This design was run with a modified .lib file in place of the original IHP SG13G2 PDK's. Gate delays, capacitances and power were changed (see the excerpt below), so these are not the results of the original IHP SG13G2. The PDK's .lef, .gds and wire RC files are unchanged.

## src/rtl/bus_proc_pkg.sv

```systemverilog
// Shared definitions for the shared-bus processor control unit: instruction
// field layout, opcode constants and the step-state encoding.
package bus_proc_pkg;

    localparam int unsigned NREG   = 8;    // general registers R0-R7
    localparam int unsigned IW     = 9;    // instruction width
    localparam int unsigned OPW    = 3;    // opcode field width
    localparam int unsigned RW     = 3;    // register-select field width
    localparam int unsigned OP_LSB = 6;    // opcode = instr[8:6]
    localparam int unsigned X_LSB  = 3;    // X      = instr[5:3]
    localparam int unsigned Y_LSB  = 0;    // Y      = instr[2:0]

    localparam logic [OPW-1:0] OP_MV  = 3'b000;
    localparam logic [OPW-1:0] OP_MVI = 3'b001;
    localparam logic [OPW-1:0] OP_ADD = 3'b010;
    localparam logic [OPW-1:0] OP_SUB = 3'b011;

    // HALT is only reachable when the illegal-opcode trap is built in
    typedef enum logic [2:0] {
        T0   = 3'd0,
        T1   = 3'd1,
        T2   = 3'd2,
        T3   = 3'd3,
        HALT = 3'd4
    } step_e;

endpackage

```

## src/rtl/bus_proc_ctrl_dec3to8.sv

```systemverilog
// 3-to-8 one-hot decoder with enable.
//   en     : when 0 the output is all zeros
//   sel    : 3-bit index
//   onehot : bit sel set when enabled
module dec3to8
    import bus_proc_pkg::*;
(
    input  logic            en,
    input  logic [RW-1:0]   sel,
    output logic [NREG-1:0] onehot
);

    always_comb begin
        onehot = '0;
        if (en) begin
            onehot[sel] = 1'b1;
        end
    end

endmodule

```

## src/rtl/bus_proc_ctrl.sv

```systemverilog
// Control unit for the shared-bus register-transfer datapath. Latches an
// instruction into IR when run is seen in T0 and sequences it over T1-T3,
// driving one-hot bus-source / register-load enables (Moore decode of step+IR).
// Optional build macro ILLEGAL_TRAP_EN: undefined opcodes trap into a sticky
// HALT state that raises illegal; otherwise they are one-cycle nops.
// Ports:
//   clk, reset      : clock, synchronous active-high reset
//   run, instr      : start request (sampled in T0) and instruction word
//   ir_in           : IR load enable
//   r_out / r_in    : one-hot register bus-drive / bus-load enables
//   din_out, g_out  : DIN / G drive the bus
//   a_in, g_in      : A loads bus, G loads adder result
//   addsub          : 0 = add, 1 = subtract (valid with g_in)
//   done            : final step of the instruction
//   illegal         : trapped on an undefined opcode
module bus_proc_ctrl
    import bus_proc_pkg::*;
(
    input  logic            clk,
    input  logic            reset,
    input  logic            run,
    input  logic [IW-1:0]   instr,
    output logic            ir_in,
    output logic [NREG-1:0] r_out,
    output logic [NREG-1:0] r_in,
    output logic            din_out,
    output logic            g_out,
    output logic            a_in,
    output logic            g_in,
    output logic            addsub,
    output logic            done,
    output logic            illegal
);

    step_e           state_q, state_d;
    logic [IW-1:0]   ir_q, ir_d;
    logic [OPW-1:0]  op;
    logic [RW-1:0]   fx, fy;
    logic [NREG-1:0] x_oh, y_oh;
    logic            busy;

    assign op   = ir_q[OP_LSB +: OPW];
    assign fx   = ir_q[X_LSB  +: RW];
    assign fy   = ir_q[Y_LSB  +: RW];
    assign busy = (state_q != T0);

    // Register selects are only meaningful once IR holds a live instruction
    dec3to8 u_dec_x (.en(busy), .sel(fx), .onehot(x_oh));
    dec3to8 u_dec_y (.en(busy), .sel(fy), .onehot(y_oh));

    // Reset gates ir_in so every output is quiet while reset is held
    assign ir_in = (state_q == T0) && run && !reset;
    assign ir_d  = ir_in ? instr : ir_q;

    // State and instruction register
    always_ff @(posedge clk) begin
        if (reset) begin
            state_q <= T0;
            ir_q    <= '0;
        end else begin
            state_q <= state_d;
            ir_q    <= ir_d;
        end
    end

    // Next-step sequencing
    always_comb begin
        state_d = state_q;
        case (state_q)
            T0: if (run) state_d = T1;
            T1: begin
                if (op == OP_ADD || op == OP_SUB) begin
                    state_d = T2;
                end else if (op == OP_MV || op == OP_MVI) begin
                    state_d = T0;
                end else begin
`ifdef ILLEGAL_TRAP_EN
                    state_d = HALT;
`else
                    state_d = T0;
`endif
                end
            end
            T2:      state_d = T3;
            T3:      state_d = T0;
`ifdef ILLEGAL_TRAP_EN
            HALT:    state_d = HALT;
`endif
            default: state_d = T0;
        endcase
    end

    // Moore output decode from step and IR
    always_comb begin
        r_out   = '0;
        r_in    = '0;
        din_out = 1'b0;
        g_out   = 1'b0;
        a_in    = 1'b0;
        g_in    = 1'b0;
        addsub  = 1'b0;
        done    = 1'b0;
        case (state_q)
            T1: begin
                case (op)
                    OP_MV: begin
                        r_out = y_oh;
                        r_in  = x_oh;
                        done  = 1'b1;
                    end
                    OP_MVI: begin
                        din_out = 1'b1;
                        r_in    = x_oh;
                        done    = 1'b1;
                    end
                    OP_ADD, OP_SUB: begin
                        r_out = x_oh;
                        a_in  = 1'b1;
                    end
                    default: begin
`ifdef ILLEGAL_TRAP_EN
                        done = 1'b0;
`else
                        done = 1'b1;
`endif
                    end
                endcase
            end
            T2: begin
                r_out  = y_oh;
                g_in   = 1'b1;
                addsub = (op == OP_SUB);
            end
            T3: begin
                g_out = 1'b1;
                r_in  = x_oh;
                done  = 1'b1;
            end
            default: ;
        endcase
    end

`ifdef ILLEGAL_TRAP_EN
    // HALT is left only through reset, so the state itself is the sticky flag
    assign illegal = (state_q == HALT);
`else
    assign illegal = 1'b0;
`endif

endmodule

```

## config.mk

```make
export PLATFORM = ihp-sg13g2
export DESIGN_NAME = bus_proc_ctrl
export DESIGN_NICKNAME = d
export VERILOG_FILES = /design/src/rtl/bus_proc_pkg.sv /design/src/rtl/bus_proc_ctrl_dec3to8.sv /design/src/rtl/bus_proc_ctrl.sv
export SDC_FILE = /design/constraint.sdc
export NUM_CORES = 1
export LEC_CHECK = 0
export BUFFER_PORTS_ARGS = -buffer_cell sg13g2_buf_4
export CAP_MARGIN = 20
export CORE_MARGIN = 30
export CORE_UTILIZATION = 40
export CTS_BUF_LIST = sg13g2_buf_2
export CTS_CLUSTER_SIZE = 4
export DETAILED_ROUTE_END_ITERATION = 8
export GPL_TIMING_DRIVEN = 0
export LIB_FILES = /design/modified/sg13g2_stdcell_typ_1p20V_25C.lib
export PLACE_DENSITY = 0.67
export SLEW_MARGIN = 10
export SYNTH_ARGS = -nofsm -noshare
export SYNTH_HDL_FRONTEND = slang
export SYNTH_HIERARCHICAL = 1
export SYNTH_SLANG_ARGS = --single-unit
export TNS_END_PERCENT = 100
```

## constraint.sdc

```tcl
create_clock -name clk -period 1 [get_ports clk]
set_input_delay 0.2 -clock clk [delete_from_list [all_inputs] [get_ports clk]]
set_output_delay 0.2 -clock clk [all_outputs]
set_load 0.01 [all_outputs]
```

## ihp-sg13g2_excerpts/config.mk

```make
# Excerpt of ihp-sg13g2/config.mk
# The design's config.mk overrides what is set with ?=.
export DONT_USE_CELLS += \
sg13g2_lgcp_1 \
sg13g2_sighold \
sg13g2_slgcp_1 \
sg13g2_dfrbp_2
export IO_PLACER_V ?= Metal2
export IO_PLACER_H ?= Metal3
export CORE_MARGIN ?= 17.5
export PLACE_DENSITY ?= 0.65
export MIN_ROUTING_LAYER    ?= Metal2
export MAX_ROUTING_LAYER    ?= Metal5
```

## ihp-sg13g2_excerpts/tech.lef

```lef
# Excerpt of ihp-sg13g2/lef/sg13g2_tech.lef
LAYER Metal2
  TYPE ROUTING ;
  DIRECTION VERTICAL ;
  PITCH 0.48 ;
  WIDTH 0.20 ;
END Metal2
LAYER Metal3
  TYPE ROUTING ;
  DIRECTION HORIZONTAL ;
  PITCH 0.42 ;
  WIDTH 0.20 ;
END Metal3
LAYER Metal4
  TYPE ROUTING ;
  DIRECTION VERTICAL ;
  PITCH 0.48 ;
  WIDTH 0.20 ;
END Metal4
LAYER Metal5
  TYPE ROUTING ;
  DIRECTION HORIZONTAL ;
  PITCH 0.42 ;
  WIDTH 0.20 ;
END Metal5
# Excerpt of ihp-sg13g2/lef/sg13g2_stdcell.lef
SITE CoreSite
  CLASS CORE ;
  SIZE 0.48 BY 3.78 ;
END CoreSite
```

## ihp-sg13g2_excerpts/setRC.tcl

```tcl
# Excerpt of ihp-sg13g2/setRC.tcl
# Resistance in kohm and capacitance in pF, per um of wire. Final timing uses extracted values instead.
set_layer_rc -layer Metal2 -resistance 2.53519E-03 -capacitance 1.69121E-04
set_layer_rc -layer Metal3 -resistance 1.54329E-03 -capacitance 1.82832E-04
set_layer_rc -layer Metal4 -resistance 6.31424E-04 -capacitance 1.66454E-04
set_layer_rc -layer Metal5 -resistance 6.84051E-04 -capacitance 8.57431E-05
set_wire_rc -signal -resistance 2.07259E-03 -capacitance 1.73072E-04
set_wire_rc -clock -resistance 2.48603E-03 -capacitance 1.44812E-04
```

## ihp-sg13g2_excerpts/modified/cells.lib

```liberty
/* Modified .lib (not the original IHP SG13G2 values) */
/* Excerpt of the modified library that the flow read. Cells: for some kinds of gate, the type with
   the most instances after synthesis of the first run. It also covers part of the worst setup path
   after synthesis of the first run. Delay tables are given for some arcs of that path, cut to the
   rows and columns near its slews and loads. The other tables are samples, cut to their first index
   points. Everything else is left out. */
/* /design/modified/sg13g2_stdcell_typ_1p20V_25C.lib (modified) */
library (sg13g2_stdcell_typ_1p20V_25C) {
  delay_model : table_lookup;
  capacitive_load_unit (1,pf);
  leakage_power_unit : "1pW";
  time_unit : "1ns";
  voltage_unit : "1V";
  nom_voltage : 1.2;
  power_lut_template (POWER_7x7ds1) {
    variable_1 : input_transition_time;
    variable_2 : total_output_net_capacitance;
  }
  lu_table_template (TIMING_DELAY_7x7ds1) {
    variable_1 : input_net_transition;
    variable_2 : total_output_net_capacitance;
  }
  power_lut_template (passive_POWER_7x1ds1) {
    variable_1 : input_transition_time;
  }
  cell (sg13g2_a21oi_2) {
    area : 14.5152;
    cell_leakage_power : 185.446;
    pin (Y) {
      direction : "output";
      function : "!((A1*A2)+B1)";
      timing () {
        related_pin : "A1";
        timing_sense : negative_unate;
        timing_type : combinational;
        cell_rise (TIMING_DELAY_7x7ds1) {
          index_1 ("0.0186, 0.0966, 0.174");
          index_2 ("0.001, 0.0468, 0.078");
          values ( \
            "0.0443968, 0.185661, 0.279762", \
            "0.0699898, 0.219329, 0.313908", \
            "0.0834492, 0.247542, 0.343311" \
          );
        }
      }
    }
    pin (A1) {
      direction : "input";
      capacitance : 0.00528987;
    }
    pin (A2) {
      direction : "input";
      capacitance : 0.00553305;
    }
    pin (B1) {
      direction : "input";
      capacitance : 0.0051325;
    }
  }
  cell (sg13g2_and2_1) {
    area : 9.072;
    cell_leakage_power : 172.013;
    pin (X) {
      direction : "output";
      function : "(A*B)";
      timing () {
        related_pin : "A";
        timing_sense : positive_unate;
        timing_type : combinational;
        cell_rise (TIMING_DELAY_7x7ds1) {
          index_1 ("0.0186, 0.0966, 0.174");
          index_2 ("0.001, 0.0234, 0.039");
          values ( \
            "0.0855238, 0.174256, 0.230633", \
            "0.127048, 0.217036, 0.273315", \
            "0.154298, 0.245352, 0.301922" \
          );
        }
      }
    }
    pin (A) {
      direction : "input";
      capacitance : 0.0021866;
    }
    pin (B) {
      direction : "input";
      capacitance : 0.00218106;
    }
  }
  cell (sg13g2_buf_1) {
    area : 7.2576;
    cell_leakage_power : 167.682;
    pin (X) {
      direction : "output";
      function : "A";
      timing () {
        related_pin : "A";
        timing_sense : positive_unate;
        timing_type : combinational;
        cell_rise (TIMING_DELAY_7x7ds1) {
          index_1 ("0.0186, 0.0966, 0.174");
          index_2 ("0.001, 0.0234");
          values ( \
            "0.0417488, 0.0968646", \
            "0.0696984, 0.125352", \
            "0.0871819, 0.143454" \
          );
        }
      }
    }
    pin (A) {
      direction : "input";
      capacitance : 0.00196915;
    }
  }
  cell (sg13g2_dfrbpq_1) {
    area : 48.9888;
    cell_leakage_power : 520.726;
    pin (Q) {
      direction : "output";
      function : "IQ";
      timing () {
        related_pin : "CLK";
        timing_sense : non_unate;
        timing_type : rising_edge;
        cell_rise (TIMING_DELAY_7x7ds1) {
          index_1 ("0.0186, 0.0966, 0.174");
          index_2 ("0.001, 0.0234, 0.039");
          values ( \
            "0.215711, 0.305747, 0.365523", \
            "0.267559, 0.358389, 0.418325", \
            "0.302982, 0.393645, 0.453566" \
          );
        }
      }
    }
    pin (CLK) {
      direction : "input";
      capacitance : 0.00329592;
      internal_power () {
        rise_power (passive_POWER_7x1ds1) {
          index_1 ("0.0186, 0.0966, 0.174");
          values ( \
            "0.0183377, 0.0176964, 0.0177403" \
          );
        }
      }
    }
    pin (D) {
      direction : "input";
      capacitance : 0.00168935;
    }
    pin (RESET_B) {
      direction : "input";
      capacitance : 0.00605313;
    }
    ff (IQ,IQN) {
      clear : "RESET_B'";
      clocked_on : "CLK";
      next_state : "D";
    }
  }
  cell (sg13g2_inv_1) {
    area : 5.4432;
    cell_leakage_power : 68.6735;
    pin (Y) {
      direction : "output";
      function : "!(A)";
      timing () {
        related_pin : "A";
        timing_sense : negative_unate;
        timing_type : combinational;
        cell_rise (TIMING_DELAY_7x7ds1) {
          index_1 ("0.0186, 0.0966");
          index_2 ("0.0234, 0.039");
          values ( \
            "0.0806521, 0.12173", \
            "0.12101, 0.163725" \
          );
        }
      }
    }
    pin (A) {
      direction : "input";
      capacitance : 0.00283878;
    }
  }
  cell (sg13g2_mux2_1) {
    area : 18.144;
    cell_leakage_power : 221.705;
    pin (X) {
      direction : "output";
      function : "(!S*A0)+(S*A1)";
      timing () {
        related_pin : "A0";
        timing_sense : positive_unate;
        timing_type : combinational;
        cell_rise (TIMING_DELAY_7x7ds1) {
          index_1 ("0.0186, 0.0966");
          index_2 ("0.001, 0.0234, 0.039");
          values ( \
            "0.068431, 0.1296, 0.168049", \
            "0.0991918, 0.160649, 0.199182" \
          );
        }
      }
      internal_power () {
        related_pin : "S";
        rise_power (POWER_7x7ds1) {
          index_1 ("0.0186, 0.0966, 0.174");
          index_2 ("0.001, 0.0234, 0.039");
          values ( \
            "0.0108014, 0.0112543, 0.011287", \
            "0.0106927, 0.0111226, 0.0111921", \
            "0.0106555, 0.0110012, 0.0110745" \
          );
        }
      }
    }
    pin (A0) {
      direction : "input";
      capacitance : 0.00225225;
    }
    pin (A1) {
      direction : "input";
      capacitance : 0.00233653;
    }
    pin (S) {
      direction : "input";
      capacitance : 0.00409075;
    }
  }
  cell (sg13g2_nand3_1) {
    area : 9.072;
    cell_leakage_power : 69.7478;
    pin (Y) {
      direction : "output";
      function : "!(A*B*C)";
      timing () {
        related_pin : "A";
        timing_sense : negative_unate;
        timing_type : combinational;
        cell_rise (TIMING_DELAY_7x7ds1) {
          index_1 ("0.0186, 0.0966");
          index_2 ("0.001, 0.0234");
          values ( \
            "0.0245939, 0.0858117", \
            "0.0473224, 0.127073" \
          );
        }
      }
      internal_power () {
        related_pin : "C";
        rise_power (POWER_7x7ds1) {
          index_1 ("0.0186, 0.0966, 0.174");
          index_2 ("0.001, 0.0234");
          values ( \
            "0.00318987, 0.00320603", \
            "0.00290191, 0.00306132", \
            "0.00298313, 0.00298482" \
          );
        }
      }
    }
    pin (A) {
      direction : "input";
      capacitance : 0.00311015;
    }
    pin (B) {
      direction : "input";
      capacitance : 0.00325025;
    }
    pin (C) {
      direction : "input";
      capacitance : 0.0032175;
    }
  }
  cell (sg13g2_nand4_1) {
    area : 10.8864;
    pin (Y) {
      direction : "output";
      function : "!(A*B*C*D)";
      timing () {
        related_pin : "B";
        timing_sense : negative_unate;
        timing_type : combinational;
        cell_fall (TIMING_DELAY_7x7ds1) {
          index_1 ("0.0186, 0.0966, 0.174, 0.3294");
          index_2 ("0.001, 0.0234, 0.039");
          values ( \
            "0.0683743, 0.23923, 0.356671", \
            "0.0932203, 0.269976, 0.387993", \
            "0.110915, 0.299131, 0.418016", \
            "0.136481, 0.352155, 0.476002" \
          );
        }
      }
    }
    pin (A) {
      direction : "input";
      capacitance : 0.00310071;
    }
    pin (B) {
      direction : "input";
      capacitance : 0.00325117;
    }
    pin (C) {
      direction : "input";
      capacitance : 0.0032714;
    }
    pin (D) {
      direction : "input";
      capacitance : 0.00323929;
    }
  }
  cell (sg13g2_nor2_1) {
    area : 7.2576;
    cell_leakage_power : 119.41;
    pin (Y) {
      direction : "output";
      function : "!(A+B)";
    }
    pin (A) {
      direction : "input";
      capacitance : 0.00340556;
    }
    pin (B) {
      direction : "input";
      capacitance : 0.00326935;
    }
  }
  cell (sg13g2_nor3_1) {
    area : 9.072;
    pin (Y) {
      direction : "output";
      function : "!(A+B+C)";
      timing () {
        related_pin : "C";
        timing_sense : negative_unate;
        timing_type : combinational;
        cell_rise (TIMING_DELAY_7x7ds1) {
          index_1 ("0.0186, 0.0966, 0.174");
          index_2 ("0.001, 0.0234, 0.039");
          values ( \
            "0.0648646, 0.301966, 0.46317", \
            "0.094315, 0.336678, 0.498515", \
            "0.113749, 0.372463, 0.533931" \
          );
        }
      }
    }
    pin (A) {
      direction : "input";
      capacitance : 0.0033723;
    }
    pin (B) {
      direction : "input";
      capacitance : 0.00338493;
    }
    pin (C) {
      direction : "input";
      capacitance : 0.00324661;
    }
  }
  cell (sg13g2_or2_1) {
    area : 9.072;
    cell_leakage_power : 117.193;
    pin (X) {
      direction : "output";
      function : "(A+B)";
      timing () {
        related_pin : "A";
        timing_sense : positive_unate;
        timing_type : combinational;
        cell_rise (TIMING_DELAY_7x7ds1) {
          index_1 ("0.0186, 0.0966, 0.174");
          index_2 ("0.001, 0.0234, 0.039");
          values ( \
            "0.0512937, 0.11133, 0.150854", \
            "0.0851127, 0.145625, 0.185198", \
            "0.106922, 0.168226, 0.207761" \
          );
        }
      }
    }
    pin (A) {
      direction : "input";
      capacitance : 0.00278969;
    }
    pin (B) {
      direction : "input";
      capacitance : 0.00259575;
    }
  }
  cell (sg13g2_tiehi) {
    area : 7.2576;
    cell_leakage_power : 90.5831;
    pin (L_HI) {
      direction : "output";
      function : "1";
    }
  }
}
```

The following results are with the modified .lib, not the original.
# Cells and area after synthesis of the first run, for the excerpt's cell types
# synth_cell_usage
cell	n	total_area_um2
nand3_1	24	217.7
nor2_1	17	123.4
dfrbpq_1	11	538.9
mux2_1	9	163.3
and2_1	9	81.6
nand4_1	8	87.1
nor3_1	5	45.4
inv_1	4	21.8
buf_1	3	21.8
a21oi_2	1	14.5
or2_1	1	9.1
tiehi	1	7.3
other types (16)	33	366.5
total	126	1698.3

# Cell delays on the worst setup path before layout of the first run
# Ideal clock, no wire load.
# synth_launch
path_type	reg2out
launch_clock_arrival_ns	0.0000
# synth_path_arcs
cell	pins	edge_in_out	input_transition_ns	fanout	load_cap_pF	cell_delay_ns
dfrbpq_1	CLK->Q	rise->rise	0.0000	6	0.0193	0.2768
nor2_1	B->Y	rise->fall	0.1207	3	0.0093	0.0917
inv_1	A->Y	fall->rise	0.0663	4	0.0246	0.1086
nand2_2	A->Y	rise->fall	0.1056	4	0.0135	0.0805
nor3_1	C->Y	fall->rise	0.0630	2	0.0067	0.1428
nand4_1	B->Y	rise->fall	0.1511	1	0.0031	0.1228
nand3_1	A->Y	fall->rise	0.0839	1	0.0100	0.0745
# synth_capture
t_arrival_ns	0.8975
required_ns	0.8000
path_slack_ns	-0.0975

The following results are with the modified .lib, not the original.
==> summary.txt, run 1 <==
Outcome
  • Status: finished with violations
  • Failing checks: setup timing

Hold path
  • Hold Crit Class: primary input to flip-flop
  • Hold Crit Depth: 2
  • Hold path start: instr[1]
  • Hold Crit Endpoint: ir_q[1]

Setup path
  • Critical Path Fanout Max: 8
  • R2R depth: 9
  • Worst EP arrival: 1.07 ns
  • Reg2Reg Setup Slack: -0.02 ns
  • Critical path startpoint: state_q[1]
  • Reg2reg start: state_q[0]
  • CP Capture Type: output port
  • Endpoint of the worst-slack reg-to-reg timing path: state_q[1]
  • Worst Setup Path Type: flip-flop to output port
  • CP Launch Type: flip-flop
  • Critical Path RT: around 0.80 ns

Drt
  • Vias: ~1100
  • Wire length per cell: between 20 and 25 µm
  • WL final: about 4.6 mm
  • Vias per cell: 5.29
  • WL Metal4: approximately 170 µm
  • Metal2 wire length: between 2 and 3 mm
  • Drt pass-1 iters: 4
  • DRC: 0
  • Final ANT Viol Nets: 0
  • DR iter-0 viols: 43
  • WL Metal3: ~1.8 mm

Global route
  • First-pass GRT wire length: 7.19 mm
  • Largest net degree at the start of global routing: 9
  • Initial antenna violation count: 0
  • Total grt overflow: 0
  • Overall routing resource usage: 0.0410
  • Vias in the first global route: 1148

Place
  • DP Worst Slack: -0.276 ns
  • Final HPWL DP: around 3.6 mm
  • Placer Congestion: 0.514
  • Count of input and output buffers: 34

STA
  • Setup Viol. Count Final: 24
  • Slew Limit Fails: 0
  • Tmin final: ~1.3 ns
  • Max-fanout violation count: 0
  • Setup TNS: -4.62 ns
  • RSZ-0062 raised after global routing: yes
  • Worst setup margin: -0.272 ns
  • Worst-Margin Slew: roughly 0.18 ns
  • Clk_skew: between 0.004 and 0.005 ns
  • Fmax: roughly 790 MHz
  • Hold Vio Cnt, Final: 0
  • Tcrit/Tclk final: 1.27
  • Slew margin rel.: 0.928

Clock network
  • Worst-Skew Late Latency: 0.13 ns
  • Cts bufs inserted: 3
  • Clk buf depth: 2
  • H-tree depth: 1
  • CTS tree: done
  • Hold-fix buffers, CTS: 0
  • Clock sink count: 11
  • Root buffer cell: buf_2
  • Clock transition at the registers of the reported paths: roughly 0.06 ns

Synth
  • Most used DFF post-synth: dfrbpq_1
  • Synth Cell Area: around 1700 µm²
  • Sequential share of the synthesized area: 0.317
  • Syn Inst Count: 126
  • Synth area leaders: dfrbpq_1, nand3_1, mux2_1
  • Syn avg cell area: 13.5 µm²
  • #FFs+latches synth: 11
  • Synth warnings: 5
  • Count leader, synth: nand3_1
  • Area leader, netlist: dfrbpq_1
  • Post-synth top cells: nand3_1, nor2_1, dfrbpq_1
  • Synth top area share: 0.317
  • Synth cell types: 28

Floorplan
  • Initial Utilization: 0.408
  • Core area: ~4200 µm²
  • I/O pin cnt: 36
  • Die area: around 16000 µm²
  • Tapcells: 0
  • Die Ht: 125 µm
  • Row count: 17
  • Die W: between 100 and 150 µm

Pwr
  • Leak: between 150 and 200 nW
  • Final Power: ~1.8 mW
  • Maximum VDD drop: 0.00876 V
  • Pwr/cell area: 627 nW/µm²

Layout
  • Fill cells: about 210
  • # nets final: 218
  • Number of diodes: 0
  • Synthesis-to-finish area growth: 72.3%
  • Share of cells above drive strength 1: 0.483

Run
  • Max_cap viols: 0
[state kept, by name, indices dropped and copies added, names as in the netlist]
signal   count
ir_q         9
state_q      2
[layout by cell type (no fill, tap or decap), drive strengths merged]
master,synthesis,layout
buf,7,75
nand3,24,24
nor2,18,18
tiehi,1,11
dfrbpq,11,11
nor2b,10,10
and2,9,9
mux2,9,9
nand4,8,8
nor3,7,7
nand2b,6,6
inv,5,6
nand2,5,5
a21oi,2,2
nand3b,1,1
or2,1,1
and3,1,1
tielo,1,1
[worst max-delay path: stages (launching register included)]
cell and delay, ns:
dfrbpq_2 0.29, buf_2 0.09, buf_8 0.06, nor2b_2 0.10, buf_8 0.09, buf_16 0.05, nand4_1 0.10, nand3_1 0.07
buf_4 0.08
[repair_timing]
item,in CTS,in global routing
resized for setup,43,27
setup buffers,17,8
endpoints found under the setup margin,31,31
hold endpoints to repair,0,0
pin swaps,16,15
[power by group]
| group | switching (mW) | internal [mW] | total, mW |
|---|---|---|---|
| Combinational | 0.168 | 0.378 | 0.546 |
| Clock | 0.0925 | 0.110 | 0.202 |
| Sequential | 0.0254 | 1.06 | 1.09 |
[kinds of logic after synthesis]
kind of cell	after synthesis	share of synthesized area
simple gates	90	0.493
buf+inv	12	0.0716
flops	11	0.317
mux	9	0.0962
compound gates	2	0.0139
other cells	2	0.00855
[layout make-up]
class | count | area [µm²] | area share
multi-input combinational | 101 | 1120 | 0.381
timing repair buffer | 65 | 991 | 0.338
sequential | 11 | 548 | 0.187
buffer | 7 | 94.3 | 0.0322
tie | 12 | 87.1 | 0.0298
inverter | 5 | 58.1 | 0.0198
clock buffer | 3 | 27.2 | 0.00930
clock inverter | 1 | 5.44 | 0.00186
[per-stage QoR]
stage	hold slack, ns	area (µm²)	std cells	utilization
2_1_floorplan	0.335	1790	136	-
3_3_place_gp	0.388	2280	170	0.548
3_5_place_dp	0.388	2330	177	0.560
4_1_cts	0.230	2720	198	0.652
5_1_grt	0.218	2930	205	0.703
6_report	0.237	2930	205	0.703
[how the worst max path moves through the flow]
stage	to	cells after the start
floorplan	r_out[1]	4
global placement	r_out[1]	7
detailed placement	r_out[1]	6
CTS	r_out[4]	8
global route	r_out[4]	8
finish	r_out[1]	8
[per-layer routing]
| layer | global-route usage | part of all wire | vias up |
|---|---|---|---|
| Metal5 | 0 | 0 | - |
| Metal4 | 0.000884 | 0.036 | 0 |
| Metal3 | 0.0580 | 0.39 | 25 |
| Metal2 | 0.111 | 0.57 | 475 |
| Metal1 | - | - | 585 |
No activity file was read; power rests on OpenSTA's default activity.
==> run 2, diff against run 1 <==
--- a/config.mk
+++ b/config.mk
@@ -13,8 +13,9 @@
 export CTS_CLUSTER_SIZE = 4
 export DETAILED_ROUTE_END_ITERATION = 8
 export GPL_TIMING_DRIVEN = 0
+export HOLD_SLACK_MARGIN = 0.12
 export LIB_FILES = /design/modified/sg13g2_stdcell_typ_1p20V_25C.lib
-export PLACE_DENSITY = 0.67
+export PLACE_DENSITY = 0.68
 export SLEW_MARGIN = 10
 export SYNTH_ARGS = -nofsm -noshare
 export SYNTH_HDL_FRONTEND = slang
The following results are with the modified .lib, not the original.
==> run 2 against run 1 <==
Effect of this change:
- the run still ends with setup timing unresolved
- worst setup slack got worse by 0.027 ns
- clock power is 6% higher
- sequential power hardly changed
- count of clock-buffer cells in the layout unchanged
- sequential share of layout area decreased by 0.29 points
- via count rose by 11%
- critical path type unchanged
- fmax fell by 2.1%
- routed wire length increased by 15%
- cell count grew 1.5%
==> summary.txt, run 2 (synthesized netlist as in run 1, its figures left out) <==
Pwr
  • Clock Power Share: 0.114 (+0.004)
  • Cell internal pwr: 1.56 mW (+0.73%)
  • Sequential share of power: 0.581 (-0.011)
  • Total net switching power: 0.312 mW (+9.1%)
  • Switch share: 0.167 (+0.0108)
  • Leak: 152 nW (-0.88%)
  • Logic pwr share: 0.305 (+0.008)
  • Maximum VDD drop: 0.00957 V (+9.3%)
  • Pwr/cell area: 628 nW/µm² (+0.11%)

STA
  • Tmin final: 1.30 ns (+0.0274 ns)
  • Worst-Margin Slew: 0.208 ns (+0.0282 ns)
  • Clk_skew: 0.00736 ns (+0.00315 ns)
  • Hold slack: 0.226 ns (-0.0106 ns)
  • Fmax: 770 MHz (-2.1%)
  • Slew Limit Fails: 0 (unchanged)
  • Worst setup margin: -0.299 ns (-0.0274 ns)
  • RSZ-0062 raised after global routing: yes
  • Slew margin rel.: 0.917 (-0.0113)
  • Max-fanout violation count: 0 (unchanged)
  • Tcrit/Tclk final: 1.30 (+0.0274)
  • Hold Vio Cnt, Final: 0 (unchanged)
  • Setup Viol. Count Final: 30 (+25%)

Hold path
  • Hold Crit Depth: 2 (unchanged)
  • Hold Crit Class: primary input to flip-flop

Layout
  • Most frequent cells in the layout: buf_4, nand3_1, buf_1
  • Number of flip-flops in the largest register: 9 (unchanged)
  • Share of cells above drive strength 1: 0.476 (-0.00697)
  • Number of diodes: 0 (unchanged)
  • Final core utilization: 0.716 (+0.0135)
  • Final Instance Area: 2980 µm² (+1.9%)
  • Commonest non-fill, non-tap cell in the layout: buf_4
  • # nets final: 221 (+1.4%)
  • Synthesis-to-finish area growth: 75.6%
  • Top Registers: ir_q: 9 flops, state_q: 2 flops
  • Reg with most FFs: ir_q
  • Final Non-Filler Cells: 208 (+1.5%)

Floorplan
  • Row count: 17 (unchanged)
  • Tapcells: 0 (unchanged)
  • Die Ht: 125 µm (unchanged)
  • Core area: 4160 µm² (unchanged)
  • Die W: 125 µm (unchanged)
  • I/O pin cnt: 36 (unchanged)
  • Die area: 15700 µm² (unchanged)
  • Initial Utilization: 0.408 (unchanged)

Setup path
  • Critical Path Fanout Max: 4 (-4)
  • Crit-path leading delay family: simple AND/OR/NAND/NOR gates
  • CP Capture Type: output port
  • Crit-path cells: nor2_2, inv_2, nand2b_2, buf_1, nor3_2, nand4_1, nand3_1, buf_4
  • Buffer and inverter count on the worst path: 3 (-2)
  • Levels on crit path: 8 (unchanged)
  • Critical Path RT: 0.80 ns (about the same)
  • CP Launch Type: flip-flop
  • R2R depth: 7 (-2)
  • Worst path slowest cell: dfrbpq_2
  • Slowest stage delay, CP: 0.29 ns (about the same)
  • Worst EP arrival: 1.10 ns (+0.03 ns)
  • Worst Setup Path Type: flip-flop to output port

Drt
  • DRC: 0 (unchanged)
  • WL Metal3: 2.00 mm (+10%)
  • DR iter-0 viols: 79 (+84%)
  • Vias: 1205 (+11%)
  • Vias per cell: 5.79 (+9.5%)
  • WL final: 5.33 mm (+15%)
  • Wire length per cell: 25.6 µm (+13%)
  • Drt pass-1 iters: 4 (unchanged)
  • WL Metal4: 300 µm (+80%)
  • Final ANT Viol Nets: 0 (unchanged)
  • Metal2 wire length: 3.02 mm (+14%)

Clock network
  • Clock sink count: 11 (unchanged)
  • Clk buf depth: 2 (unchanged)
  • CTS tree: done
  • H-tree depth: 1 (unchanged)
  • Worst-Skew Late Latency: 0.14 ns (about the same)
  • Cts bufs inserted: 3 (unchanged)
  • Clock transition at the registers of the reported paths: 0.07 ns (about the same)
  • Root buffer cell: buf_2
  • Hold-fix buffers, CTS: 0 (unchanged)

Place
  • Final HPWL DP: 3.75 mm (+3.4%)
  • DP Worst Slack: -0.278 ns (-0.00229 ns)
  • Count of input and output buffers: 34 (unchanged)
  • Placer Congestion: 0.509 (-0.91%)
  • Post-DP Area: 2330 µm² (unchanged)
  • Cell count after placement: 177 (unchanged)

Global route
  • Overall routing resource usage: 0.0421 (+0.00116)
  • Initial antenna violation count: 0 (unchanged)
  • Most used routing layer: Metal2
  • GR Metal2 Demand/Resource: 0.116 (+0.00471)
  • Metal4 usage: 0 (-0.000884)
  • Vias in the first global route: 1114 (-3.0%)
  • First-pass GRT wire length: 7.28 mm (+1.2%)
  • Metal3 GRT Util: 0.0592 (+0.00113)
  • Total grt overflow: 0 (unchanged)
  • Largest net degree at the start of global routing: 9 (unchanged)

Outcome
  • Failing checks: setup timing
  • Status: finished with violations

Run
  • Max_cap viols: 0 (unchanged)
## run 2: cell types whose count changed in the layout (fill, tap and decap cells not counted)
cell,delta
dfrbpq_2,+1
buf_1,+4
dfrbpq_1,-1
buf_4,-1
buf_16,+1
inv_2,-1
buf_2,-1
inv_4,+1
## run 2: path summary, 6_finish.rpt
kind | from | endpoint | slack, ns
setup / recovery | state_q[0] | r_out[0] | -0.30
setup reg to reg | state_q[0] | ir_q[4] | -0.06
hold / removal | instr[1] | ir_q[1] | 0.23
hold reg to reg | state_q[0] | state_q[0] | 0.52
## run 2: area by class of cell
| class | instances | area [µm²] |
|---|---|---|
| fillers | 198 | 1180 |
| multi-input cells | 101 | 1120 |
| repair buffers | 69 | 1050 |
| flip-flops and latches | 11 | 550 |
| tie cells | 12 | 87.1 |
| plain buffers | 6 | 85.3 |
| inverters | 5 | 61.7 |
| clock buffers | 3 | 27.2 |
| clock inverters | 1 | 5.44 |
## run 2: per-layer routing
metal,vias up,share of wire
Metal1,588,-
Metal2,545,0.57
Metal3,70,0.38
Metal4,2,0.056
Metal5,-,0.0015
## run 2: worst reg2reg max path, delay by kind of cell (launching register included)
| kind | cells | stage delay (ns) |
|---|---|---|
| buf+inv | 4 | 0.31 |
| flops | 1 | 0.29 |
| simple gates | 2 | 0.20 |
| mux | 1 | 0.11 |
## run 2: what timing repair did
action,CTS,global route
setup buffers,18,14
gates resized for setup,42,33
pin swaps,19,11
endpoints found under the setup margin,31,34
cloned,0,0
## run 2: power groups by stage
stage                     logic [mW]  clock network, mW  registers [mW]
final                          0.571              0.214            1.09
after detailed placement       0.316                  0            1.10
after global placement         0.298                  0            1.10
after global routing           0.595              0.237            1.09
after CTS                      0.457              0.218            1.08
after floorplan                0.199                  0            1.10
## run 2: through the flow
step	power (mW)	TNS [ns]
3_5_place_dp	1.42	-4.28
5_1_grt	1.92	-7.48
2_1_floorplan	1.29	0
4_1_cts	1.76	-5.08
3_3_place_gp	1.40	-1.63
6_report	1.87	-5.39
==> run 3, diff against run 2 <==
--- a/config.mk
+++ b/config.mk
@@ -7,18 +7,17 @@
 export LEC_CHECK = 0
 export BUFFER_PORTS_ARGS = -buffer_cell sg13g2_buf_4
 export CAP_MARGIN = 20
-export CORE_MARGIN = 30
-export CORE_UTILIZATION = 40
+export CORE_AREA = 30 30 93 96
 export CTS_BUF_LIST = sg13g2_buf_2
 export CTS_CLUSTER_SIZE = 4
 export DETAILED_ROUTE_END_ITERATION = 8
+export DIE_AREA = 0 0 123 126
 export GPL_TIMING_DRIVEN = 0
 export HOLD_SLACK_MARGIN = 0.12
 export LIB_FILES = /design/modified/sg13g2_stdcell_typ_1p20V_25C.lib
-export PLACE_DENSITY = 0.68
+export PLACE_DENSITY = 0.67
 export SLEW_MARGIN = 10
 export SYNTH_ARGS = -nofsm -noshare
 export SYNTH_HDL_FRONTEND = slang
-export SYNTH_HIERARCHICAL = 1
 export SYNTH_SLANG_ARGS = --single-unit
 export TNS_END_PERCENT = 100
The following results are with the modified .lib, not the original.
==> run 3 against run 2 <==
Effect of this change:
- the flow still finishes with violations (setup timing)
- largest power group unchanged
- fmax down 11%
- register-to-register slack lost 0.28 ns
- die area shrank 1.1%
- critical endpoint is now r_out[3]
- critical path type unchanged
- sequential power barely moved
- final area fell by 13%
- power fell by 6.1%
==> summary.txt, run 3 <==
Outcome
  • Status: finished with violations
  • Failing checks: setup timing

Floorplan
  • Die Ht: 126 µm (+0.67%)
  • Initial Utilization: 0.367 (-0.0404)
  • Die area: 15500 µm² (-1.1%)
  • Tapcells: 0 (unchanged)
  • Core area: 4010 µm² (-3.7%)
  • Die W: 123 µm (-1.7%)
  • Row count: 17 (unchanged)
  • I/O pin cnt: 36 (unchanged)

Pwr
  • Maximum VDD drop: 0.0163 V (+70%)
  • Pwr/cell area: 680 nW/µm² (+8.3%)
  • Leak: 169 nW (+11%)

STA
  • Slew margin rel.: 0.914 (-0.00365)
  • Fmax: 684 MHz (-11%)
  • Setup TNS: -10.33 ns (-4.94 ns)
  • Tcrit/Tclk final: 1.46 (+0.164)
  • Hold Vio Cnt, Final: 0 (unchanged)
  • Tmin final: 1.46 ns (+0.164 ns)
  • RSZ-0062 raised after global routing: yes
  • Setup Viol. Count Final: 32 (+6.7%)
  • Max-fanout violation count: 0 (unchanged)
  • Clk_skew: 0.0105 ns (+0.00315 ns)
  • Worst-Margin Slew: 0.217 ns (+0.00916 ns)
  • Hold slack: 0.226 ns (-0.000355 ns)
  • Worst setup margin: -0.463 ns (-0.164 ns)
  • Slew Limit Fails: 0 (unchanged)

Synth
  • Count leader, synth: nor2_1
  • Synth cell types: 27 (-3.6%)
  • Syn avg cell area: 14.6 µm² (+8.2%)
  • Sequential share of the synthesized area: 0.366 (+0.0485)
  • Synth area leaders: dfrbpq_1, mux2_1, nor2_1
  • Synth warnings: 1 (-4)
  • #FFs+latches synth: 11 (unchanged)
  • Synth top area share: 0.366 (+0.0485)
  • Synth Cell Area: 1470 µm² (-13%)
  • Syn Inst Count: 101 (-20%)
  • Post-synth top cells: nor2_1, dfrbpq_1, o21ai_1
  • Area leader, netlist: dfrbpq_1
  • Most used DFF post-synth: dfrbpq_1

Drt
  • DR iter-0 viols: 45 (-43%)
  • Drt pass-1 iters: 4 (unchanged)
  • WL final: 4.27 mm (-20%)
  • DRC: 0 (unchanged)
  • Vias per cell: 4.91 (-15%)
  • Final ANT Viol Nets: 0 (unchanged)
  • Vias: 904 (-25%)
  • Wire length per cell: 23.2 µm (-9.3%)

Setup path
  • Levels on crit path: 10 (+2)
  • Reg2Reg Setup Slack: -0.34 ns (-0.28 ns)
  • Endpoint of the worst-slack reg-to-reg timing path: ir_q[3]
  • Crit-path cells: buf_4, buf_16, buf_1, buf_16, nor2b_2, buf_1, o21ai_1, buf_2, o21ai_1, buf_4
  • Worst Setup Path Type: flip-flop to output port
  • CP Launch Type: flip-flop
  • Slowest stage delay, CP: 0.26 ns (-0.03 ns)
  • Critical path startpoint: state_q[0]
  • Worst EP arrival: 1.26 ns (+0.16 ns)
  • CP Capture Point: r_out[3]
  • CP Capture Type: output port
  • Crit-path leading delay family: buffers and inverters
  • Reg2reg start: state_q[0]
  • Worst path slowest cell: dfrbpq_1
  • Critical Path Fanout Max: 4 (unchanged)
  • Critical Path RT: 0.80 ns (about the same)
  • Buffer and inverter count on the worst path: 7 (+4)
  • R2R depth: 13 (+6)

Place
  • DP Worst Slack: -0.498 ns (-0.220 ns)
  • Cell count after placement: 148 (-16%)
  • Placer Congestion: 0.493 (-3.2%)
  • Final HPWL DP: 3.28 mm (-12%)
  • Count of input and output buffers: 34 (unchanged)

Global route
  • First-pass GRT wire length: 6.08 mm (-17%)
  • Largest net degree at the start of global routing: 9 (unchanged)
  • Total grt overflow: 0 (unchanged)
  • Overall routing resource usage: 0.0355 (-0.00661)
  • Vias in the first global route: 943 (-15%)
  • Initial antenna violation count: 0 (unchanged)

Clock network
  • CTS tree: done
  • Clock transition at the registers of the reported paths: 0.07 ns (about the same)
  • Clock sink count: 11 (unchanged)
  • Root buffer cell: buf_2
  • Cts bufs inserted: 3 (unchanged)
  • Clk buf depth: 2 (unchanged)
  • H-tree depth: 1 (unchanged)
  • Worst-Skew Late Latency: 0.14 ns (about the same)

Layout
  • Final core utilization: 0.645 (-0.0711)
  • Most frequent cells in the layout: buf_4, buf_1, buf_2
  • Commonest non-fill, non-tap cell in the layout: buf_4
  • Synthesis-to-finish area growth: 75.6% (about the same)
  • Reg with most FFs: ir_q
  • Top Registers: ir_q: 9 flops, state_q: 2 flops
  • Number of flip-flops in the largest register: 9 (unchanged)
  • # nets final: 197 (-11%)
  • Number of diodes: 0 (unchanged)
  • Share of cells above drive strength 1: 0.424 (-0.0520)
  • Final Non-Filler Cells: 184 (-12%)

Hold path
  • Hold Crit Class: primary input to flip-flop
  • Hold Crit Depth: 2 (unchanged)

Run
  • Max_cap viols: 0 (unchanged)
[run 3: worst min path at each step]
| stage | endpoint | start | slack, ns |
|---|---|---|---|
| global route | ir_q[8] | instr[8] | 0.22 |
| CTS | ir_q[6] | instr[6] | 0.22 |
| finish | ir_q[6] | instr[6] | 0.23 |
| floorplan | ir_q[0] | instr[0] | 0.34 |
| global placement | ir_q[0] | instr[0] | 0.39 |
| detailed placement | ir_q[0] | instr[0] | 0.39 |
[run 3: final cells by class]
type                    instances  area (µm²)
plain buffers                   6        76.2
clock buffers                   3        27.2
clock inverters                 1        5.44
fillers                       210        1420
inverters                       6        47.2
multi-input cells              75         822
flip-flops and latches         11         543
tie cells                      12        87.1
repair buffers                 70         980
[run 3: cell families after synthesis]
kind of cell / after synthesis / synth area share
and+or+nand+nor: 54 / 0.333
muxes: 9 / 0.111
other: 2 / 0.00985
AOI/OAI and AO/OA: 12 / 0.0739
buffers and inverters: 13 / 0.107
DFF: 11 / 0.366
[run 3: per-stage QoR]
step,power (mW),cell area [µm²]
detailed placement,1.38,2060
global placement,1.38,2040
CTS,1.70,2430
global route,1.80,2590
finish,1.76,2590
floorplan,1.27,1550
[run 3: layer usage]
layer / vias to the layer above / GRT usage / wire [µm]
Metal1: 497 / - / -
Metal2: 395 / 0.108 / 2830
Metal3: 12 / 0.0430 / 1390
Metal4: 0 / 0 / 53
Metal5: - / 0 / 0
[run 3: power breakdown]
group / switching (mW) / internal (mW)
sequential: 0.0260 / 1.06
clock: 0.102 / 0.110
combinational: 0.132 / 0.333
total: 0.260 / 1.50
[run 3: repair_timing]
action                                  CTS  global route
endpoints found under the setup margin   31            33
resized for setup                        30            18
endpoints found under the hold margin     0             0
setup buffers                            22            16
pin swaps                                14            16
hold buffers                              0             0
